## src/rtl/avr_uart_pkg.sv

```systemverilog
// avr_uart_pkg: shared constants and helpers for the AVR-side UART blocks
// Contents: receiver state encoding, parity mode constants, baud divisor function.
package avr_uart_pkg;
    localparam logic [2:0] ST_IDLE   = 3'd0;
    localparam logic [2:0] ST_START  = 3'd1;
    localparam logic [2:0] ST_DATA   = 3'd2;
    localparam logic [2:0] ST_PARITY = 3'd3;
    localparam logic [2:0] ST_STOP   = 3'd4;

    localparam int PAR_NONE = 0;
    localparam int PAR_EVEN = 1;
    localparam int PAR_ODD  = 2;

    function automatic int uart_div(input int clk_freq, input int baud);
        return clk_freq / baud;
    endfunction
endpackage

```

## src/rtl/avr_uart_sync.sv

```systemverilog
// avr_uart_sync: 2-flop synchronizer for a serial line, x/z read as idle 1
// Ports: clk core clock; rst_n async active-low reset (flops reset to 1);
//        i_d raw line; o_q synchronized line, 2 clk latency.
module avr_uart_sync (
    input  logic clk,
    input  logic rst_n,
    input  logic i_d,
    output logic o_q
);
    logic [1:0] r_sync;
    logic       w_d;

    // Only a solid 0 counts as low; a floating or unknown pin is the pull-up idle level.
    assign w_d = (i_d !== 1'b0);
    assign o_q = r_sync[1];

    always_ff @(posedge clk or negedge rst_n) begin
        if (!rst_n) r_sync <= 2'b11;
        else        r_sync <= {r_sync[0], w_d};
    end
endmodule

```

## src/rtl/avr_uart_rx.sv

```systemverilog
// avr_uart_rx: asynchronous serial receiver for the simulated AVR TXD pin
// Ports: clk core clock; rst_n async active-low reset; rxd serial line (x/z = idle);
//        data/valid/ready one-entry holding register with handshake;
//        frame_err/parity_err flags of the held byte; overrun sticky lost-frame flag;
//        busy receiver is inside a frame.
module avr_uart_rx
    import avr_uart_pkg::*;
#(
    parameter int CLK_FREQ  = 4_000_000,
    parameter int BAUD      = 9600,
    parameter int DATA_BITS = 8,
    parameter int PARITY    = 0,
    parameter int STOP_BITS = 1
) (
    input  logic                 clk,
    input  logic                 rst_n,
    input  logic                 rxd,
    output logic [DATA_BITS-1:0] data,
    output logic                 valid,
    input  logic                 ready,
    output logic                 frame_err,
    output logic                 parity_err,
    output logic                 overrun,
    output logic                 busy
);
    localparam int DIV = uart_div(CLK_FREQ, BAUD);
    localparam int CW  = $clog2(DIV) + 1;

    generate
        if (DIV < 8 || DATA_BITS < 5 || DATA_BITS > 9 || PARITY < 0 || PARITY > 2 ||
            STOP_BITS < 1 || STOP_BITS > 2) begin : g_bad_param
            $error("avr_uart_rx: illegal parameter set");
        end
    endgenerate

    logic                 w_rxs, w_tick, w_commit, w_drain, w_ferr;
    logic [2:0]           r_state;
    logic [CW-1:0]        r_cnt;
    logic [3:0]           r_bit;
    logic [DATA_BITS-1:0] r_shift, r_data;
    logic                 r_prev, r_par, r_perr_acc, r_ferr_acc, r_stop2;
    logic                 r_valid, r_ferr, r_perr, r_ovr;

    avr_uart_sync u_sync (
        .clk  (clk),
        .rst_n(rst_n),
        .i_d  (rxd),
        .o_q  (w_rxs)
    );

    assign w_tick   = (r_cnt == '0);
    // The last stop sample is the commit point; with two stop bits that is the second one.
    assign w_commit = (r_state == ST_STOP) && w_tick && (STOP_BITS == 1 || r_stop2);
    assign w_drain  = r_valid && ready;
    assign w_ferr   = r_ferr_acc | ~w_rxs;

    assign data       = r_data;
    assign valid      = r_valid;
    assign frame_err  = r_ferr;
    assign parity_err = r_perr;
    assign overrun    = r_ovr;
    assign busy       = (r_state != ST_IDLE);

    always_ff @(posedge clk or negedge rst_n) begin
        if (!rst_n) begin
            r_state    <= ST_IDLE;
            r_cnt      <= '0;
            r_bit      <= '0;
            r_shift    <= '0;
            r_prev     <= 1'b1;
            r_par      <= 1'b0;
            r_perr_acc <= 1'b0;
            r_ferr_acc <= 1'b0;
            r_stop2    <= 1'b0;
        end else begin
            // r_prev tracks rxs in every state, so after a break the line must
            // return high before another falling edge can arm IDLE.
            r_prev <= w_rxs;
            if (r_state != ST_IDLE && !w_tick) r_cnt <= r_cnt - 1'b1;
            case (r_state)
                ST_IDLE: if (r_prev && !w_rxs) begin
                    r_cnt   <= CW'(DIV / 2 - 1);
                    r_state <= ST_START;
                end
                ST_START: if (w_tick) begin
                    if (w_rxs) begin
                        r_state <= ST_IDLE;
                    end else begin
                        r_cnt      <= CW'(DIV - 1);
                        r_bit      <= '0;
                        r_par      <= 1'b0;
                        r_perr_acc <= 1'b0;
                        r_ferr_acc <= 1'b0;
                        r_stop2    <= 1'b0;
                        r_state    <= ST_DATA;
                    end
                end
                ST_DATA: if (w_tick) begin
                    r_shift <= {w_rxs, r_shift[DATA_BITS-1:1]};
                    r_par   <= r_par ^ w_rxs;
                    r_bit   <= r_bit + 1'b1;
                    r_cnt   <= CW'(DIV - 1);
                    if (r_bit == 4'(DATA_BITS - 1))
                        r_state <= (PARITY != PAR_NONE) ? ST_PARITY : ST_STOP;
                end
                ST_PARITY: if (w_tick) begin
                    r_perr_acc <= (PARITY == PAR_ODD) ? ~(r_par ^ w_rxs) : (r_par ^ w_rxs);
                    r_cnt      <= CW'(DIV - 1);
                    r_state    <= ST_STOP;
                end
                ST_STOP: if (w_tick) begin
                    if (w_commit) begin
                        r_state <= ST_IDLE;
                    end else begin
                        r_ferr_acc <= ~w_rxs;
                        r_stop2    <= 1'b1;
                        r_cnt      <= CW'(DIV - 1);
                    end
                end
                default: r_state <= ST_IDLE;
            endcase
        end
    end

    always_ff @(posedge clk or negedge rst_n) begin
        if (!rst_n) begin
            r_data  <= '0;
            r_valid <= 1'b0;
            r_ferr  <= 1'b0;
            r_perr  <= 1'b0;
            r_ovr   <= 1'b0;
        end else begin
            // A drain on the commit edge frees the slot, so the new frame still lands.
            if (w_commit && (!r_valid || ready)) begin
                r_data  <= r_shift;
                r_ferr  <= w_ferr;
                r_perr  <= r_perr_acc;
                r_valid <= 1'b1;
            end else if (w_drain) begin
                r_valid <= 1'b0;
            end
            r_ovr <= (w_commit && r_valid && !ready) ? 1'b1 : (w_drain ? 1'b0 : r_ovr);
        end
    end
endmodule

```

## config.mk

```make
export PLATFORM = ihp-sg13g2
export DESIGN_NAME = avr_uart_rx
export DESIGN_NICKNAME = d
export VERILOG_FILES = /design/src/rtl/avr_uart_pkg.sv /design/src/rtl/avr_uart_sync.sv /design/src/rtl/avr_uart_rx.sv
export SDC_FILE = /design/constraint.sdc
export NUM_CORES = 1
export LEC_CHECK = 0
export BUFFER_PORTS_ARGS = -buffer_cell sg13g2_buf_4
export CAP_MARGIN = 25
export CORE_MARGIN = 20
export CORE_UTILIZATION = 40
export CTS_CLUSTER_SIZE = 6
export DETAILED_ROUTE_END_ITERATION = 16
export SLEW_MARGIN = 10
export SYNTH_ARGS = -nofsm -noshare
export SYNTH_HDL_FRONTEND = slang
export SYNTH_SLANG_ARGS = --single-unit
export TNS_END_PERCENT = 20
```

## constraint.sdc

```tcl
create_clock -name clk -period 1.65 [get_ports clk]
set_clock_uncertainty 0.05 [all_clocks]
set_input_delay 0 -clock clk [delete_from_list [all_inputs] [get_ports clk]]
set_output_delay 0 -clock clk [all_outputs]
set_load 0.1 [all_outputs]
```

Word-level counts from Yosys, hierarchy flattened --
Cells that the tools add are included.
Word-level totals: bits in registers 43, input port bits 4, output and inout port bits 13, word-level logic and storage cells 92
Cells by class: add/subtract/negate cells 2, eq/ne operators 15, multiplexer cells 32, bitwise gates (word level) 3, reductions and logical operators 26
Operators with widths (number):
- $mux W10 | 7
- $pmux W10 S4 | 1
- $mux W3 | 7
- $ne A2 B2 Y1 const B | 9
- $pmux W3 S5 | 1
- $mux W4 | 3
- $logic_not A10 Y1 | 1
- $reduce_bool A2 Y1 | 5
- $sub A10 B1 Y10 const B | 1
- $mux W1 | 8
- $pmux W4 S2 | 1
- $reduce_and A4 Y1 | 2
- $logic_and A1 B1 Y1 | 7
- $reduce_and A7 Y1 | 1
- $eq A3 B2 Y1 const B | 2
- $pmux W1 S2 | 3
- $reduce_and A5 Y1 | 1
- $add A4 B1 Y4 const B | 1
- $eq A4 B3 Y1 const B | 1
- $logic_not A1 Y1 | 4
- $eq A3 B1 Y1 const B | 1
- $eq A3 B3 Y1 const B | 1
- $logic_not A3 Y1 | 1
- $reduce_bool A3 Y1 | 1
- other kinds (8) | 8

Longest topological paths before layout --
depth in word-level cells 7, depth in mapped cells 6, gate-level depth less buffers 4

By module --
From an unflattened synthesis, not the netlist that was laid out.
Second synthesis, totals: cells, all modules 174, area, all modules 3532.6 sq um
Modules (own cells, without submodules):
- avr_uart_rx | instances 1, cells an instance 170, area an instance 3420.1 sq um, seq. area each 2008.5 sq um
- avr_uart_sync | instances 1, cells an instance 4, area an instance 112.5 sq um, seq. area each 98.0 sq um

Least setup slack after synthesis --
OpenSTA, ideal clock, no wires.
path type register to register, start point register r_state[0], end point register r_cnt[0], library setup time 132 ps, arrival 1100 ps, data required time 1468 ps, slack 368 ps, cell stages (with the launch flop) 6, path buffers 1, period minus slack after synthesis 1282 ps, cell sequence dfrbpq_1 > buf_2 > nor3_1 > inv_1 > nand3b_1 > nand3_1
Between the ends: word-level cells in the longest chain between the ends 6, elaborated cells between the ends (all ways) 17, classes of those cells 4 x eq/ne; 8 x mux; 5 x reduce/logical
RTL lines:
- start: declaration | RTL line avr_uart_rx.sv:37 | logic [2:0] r_state;
- start signal: assignment | RTL line avr_uart_rx.sv:104 | r_state <= (PARITY != PAR_NONE) ? ST_PARITY : ST_STOP;
- $reduce_bool A3 Y1 *
- named net busy | RTL line avr_uart_rx.sv:24 | output logic busy
- $logic_and A1 B1 Y1 * | RTL line avr_uart_rx.sv:79 | if (r_state != ST_IDLE && !w_tick) r_cnt <= r_cnt - 1'b1;
- $mux W10 * | RTL line avr_uart_rx.sv:79
- $mux W10, on equally long branches | RTL line avr_uart_rx.sv:86, avr_uart_rx.sv:112
- $mux W10, on equally long branches | RTL line avr_uart_rx.sv:85, avr_uart_rx.sv:111
- $pmux W10 S4 * | RTL line avr_uart_rx.sv:80 | case (r_state)
- end signal: assignment | RTL line avr_uart_rx.sv:79
- end signal: assignment | RTL line avr_uart_rx.sv:82 | r_cnt <= CW'(DIV / 2 - 1);
- end signal: assignment | RTL line avr_uart_rx.sv:89 | r_cnt <= CW'(DIV - 1);
- end: declaration | RTL line avr_uart_rx.sv:38 | logic [CW-1:0] r_cnt;
Mark *: on every way through the listed nets, which the timed path passes. The rest lies on a longest branch. A chain may end at the register's enable or synchronous reset.

Worst setup path in the final report --
start point register r_cnt[0], end point register r_data[2] (netlist: data[2])
Between the ends: word-level cells in the longest chain between the ends 3
RTL lines:
- $logic_not A10 Y1 | RTL line avr_uart_rx.sv:51 | assign w_tick = (r_cnt == '0);
- $logic_and A1 B1 Y1 | RTL line avr_uart_rx.sv:53 | assign w_commit = (r_state == ST_STOP) && w_tick && (STOP_BITS == 1 || r_stop2);
- $logic_and A1 B1 Y1 | RTL line avr_uart_rx.sv:134 | if (w_commit && (!r_valid || ready)) begin
- end signal: assignment | RTL line avr_uart_rx.sv:135 | r_data <= r_shift;
- end: declaration | RTL line avr_uart_rx.sv:40 | logic [DATA_BITS-1:0] r_shift, r_data;
Every way passes these cells.

==> results.md <==
* Layout cell share with drive strength beyond 1 at roughly 14%
* Max Freq at approximately 700 MHz
* Metal3 WL at 2.585 mm
* Leak Pwr at 305.0 nW
* Metal4 wire len at 108 um
* Register bit total from synthesis at 43
* RSZ-0062 raised after global routing: no
* I/O pins at 17
* DRC Markers at 0
* Skew-Pair Late Insertion Delay at 0.23 ns
* Worst vdd ir at 5.730 mV
* Synth cell types at 32
* Seq/Total Area, Yosys at a little under three fifths
* Status: finished, final reports clean
* Metal2 wire length at 2.763 mm
* CTS Buffer Depth at 2
* Clock sink total at 43
* Top cell type's share of synthesized area at ~58%
* Root Driver: buf_4
* Post-Place Worst Slack at 0.2303 ns
* Die width at 135.7 um
* Cell count after synthesis at roughly 190
* Slew headroom at between 80 and 90%
* Gr ovfl total at 0
* Commonest non-fill, non-tap cell in the layout: dfrbpq_1
* PD cells at just over 600 mW/mm^2
* Syn nets at between 150 and 200
* Post_cts resized at 0
* Clock slew at reported path FFs at 0.04 ns
* Via count at around 1400
* Worst hold path class: reg2reg
* Initial DRC count at 56
* Antenna Cells at 0
* Initial antenna violation count at 0
* Total wire length at 5.456 mm
* Num CTS Buffers at 9
* Max-fanout violation count at 0
* Layout fillers at 480
* Tap cells at 0
* Critical path launch point type: flip-flop
* Port Buffers at 16
* Crit. End Element: flip-flop
* Final nets at 230
* Final antenna-violating net count at 0
* TritonCTS clock tree: done
* Mapped Area at 0.003660 mm^2
* Postcts setup bufs at 0
* Core area at roughly 0.0086 mm^2
* Setup_tns at 0 ns
* Global-route wire length before repair at 8.668 mm
* Yosys warns at 1
* Full die area at 0.01840 mm^2
* Syn_area_per_cell at 19.78 um^2
* Crit path DAT at 1.46 ns
* First drt pass iteration count at 4
* CTS H-tree depth at 3
* Drt wl/cell at 23.83 um
* # rows at 24
* Post-CTS Hold Fix Bufs at 3
* # setup viols final at 0
* Reg area at roughly 0.0021 mm^2
* GRT Total Usage at 4.365%
* Multi-input gate area at ~0.0014 mm^2
* Yosys top cell by area: dfrbpq_1
* Max_cap viols at 0
* Placer congestion estimate at ~0.47
* Most frequent cells in the layout: 43 x dfrbpq_1, 25 x buf_4, 18 x mux2_1, 18 x buf_1, 15 x inv_1
* Hpwl dp at 4.142 mm
* Top FF cell, synth: dfrbpq_1
* DR vias/cell at 6.236
* Setup ws final at around 0.25 ns
* Slew @ Worst Pin at about 0.44 ns
* Die height at 135.7 um
* Vias in the first global route at 1385
* CP Max Fanout at 8
* Final hold violation count at 0
* Area growth, synth to finish at 13.24%
* Period Utilization, post-route at a little over four fifths
* Starting Density at 42.45%
* Crit path time final at 1.401 ns
* Largest cells by area after synthesis: dfrbpq_1 58%, mux2_1 8.9%, o21ai_1 3.5%
* Largest net degree at the start of global routing at 9
* WP data required at 1.71 ns
* Crit path kind: reg2reg
* Final Max Slew Viols at 0
-- per-layer routing --
layer	part of all wire, %	vias to the layer above	track usage (%)
Metal2	51	630	10.93
Metal3	47	15	6.995
Metal5	0	-	0
Metal1	-	783	-
Metal4	2.0	0	0
-- state kept, by name (all words and copies together), names as in the netlist, 2 cells and up --
register and flops:
r_state 3, data 8, r_shift 8, u_sync.r_sync 2, r_bit 4, r_cnt 10
-- cell families (layout without fill, tap and decap cells) --
| family | after synthesis | count (layout) | synth area share [%] |
|---|---|---|---|
| and+or+nand+nor | 78 | 78 | 21.62 |
| DFF | 43 | 43 | 57.56 |
| AOI/OAI and AO/OA | 27 | 27 | 7.287 |
| muxes | 18 | 18 | 8.924 |
| buffers and inverters | 17 | 61 | 3.818 |
| xor gates and xnor gates | 2 | 2 | 0.7933 |
-- final cells by class --
cell class | count | area share (%)
clock buffers | 9 | 3.152
repair buffers | 37 | 9.939
multi-input cells | 125 | 34.11
flip-flops and latches | 43 | 50.83
inverters | 10 | 1.313
clock inverters | 5 | 0.6567
-- where the power goes --
part | internal, mW | switching (mW) | total, mW
combinational | 0.199 | 0.268 | 0.467
clock | 0.209 | 0.228 | 0.438
sequential | 1.57 | 0.0981 | 1.67
-- cell usage after synthesis (3+ instances only) --
library cell   n
nor3_1         8
nand3_1       12
nor4_1         3
nand2_1       14
a21oi_1        7
dfrbpq_1      43
a21o_1         4
o21ai_1       14
nand4_1        4
inv_1         10
nand3b_1       6
nor2_1         8
or4_1          6
mux2_1        18
nand2b_1       3
-- path summary, 6_finish.rpt --
path / start / to / slack (ns) / cells after the start
min reg2reg: u_sync.r_sync[0]$_DFF_PN1_ / u_sync.r_sync[1]$_DFF_PN1_ / 0.15 / 0
max: r_cnt[0]$_DFF_PN0_ / data[2]$_DFFE_PN0P_ / 0.25 / 5
min: u_sync.r_sync[0]$_DFF_PN1_ / u_sync.r_sync[1]$_DFF_PN1_ / 0.15 / 0
max in group asynchronous: rst_n / r_state[0]$_DFFE_PN0P_ / 0.77 / 4
max reg2reg: r_cnt[0]$_DFF_PN0_ / data[2]$_DFFE_PN0P_ / 0.25 / 5
min in group asynchronous: rst_n / u_sync.r_sync[0]$_DFF_PN1_ / 0.28 / 2
-- worst max-delay path: stages, from the launching register on --
cell,delay (ns)
dfrbpq_1,0.24
nor4_2,0.24
and3_1,0.21
nand3_1,0.15
buf_1,0.22
mux2_1,0.17
-- through the flow --
step	util, %	cells	instance area [um^2]	power, mW	hold WS, ns
5_1_grt	48.06	229	4144	2.686	0.1480
3_3_place_gp	45.67	212	3937	2.129	0.07142
4_1_cts	48.06	229	4144	2.588	0.1470
2_1_floorplan	-	185	3660	2.027	0.0008382
6_report	48.06	229	4144	2.573	0.1466
3_5_place_dp	45.67	212	3937	2.144	0.07405
Power figures use the tool's default switching activity.
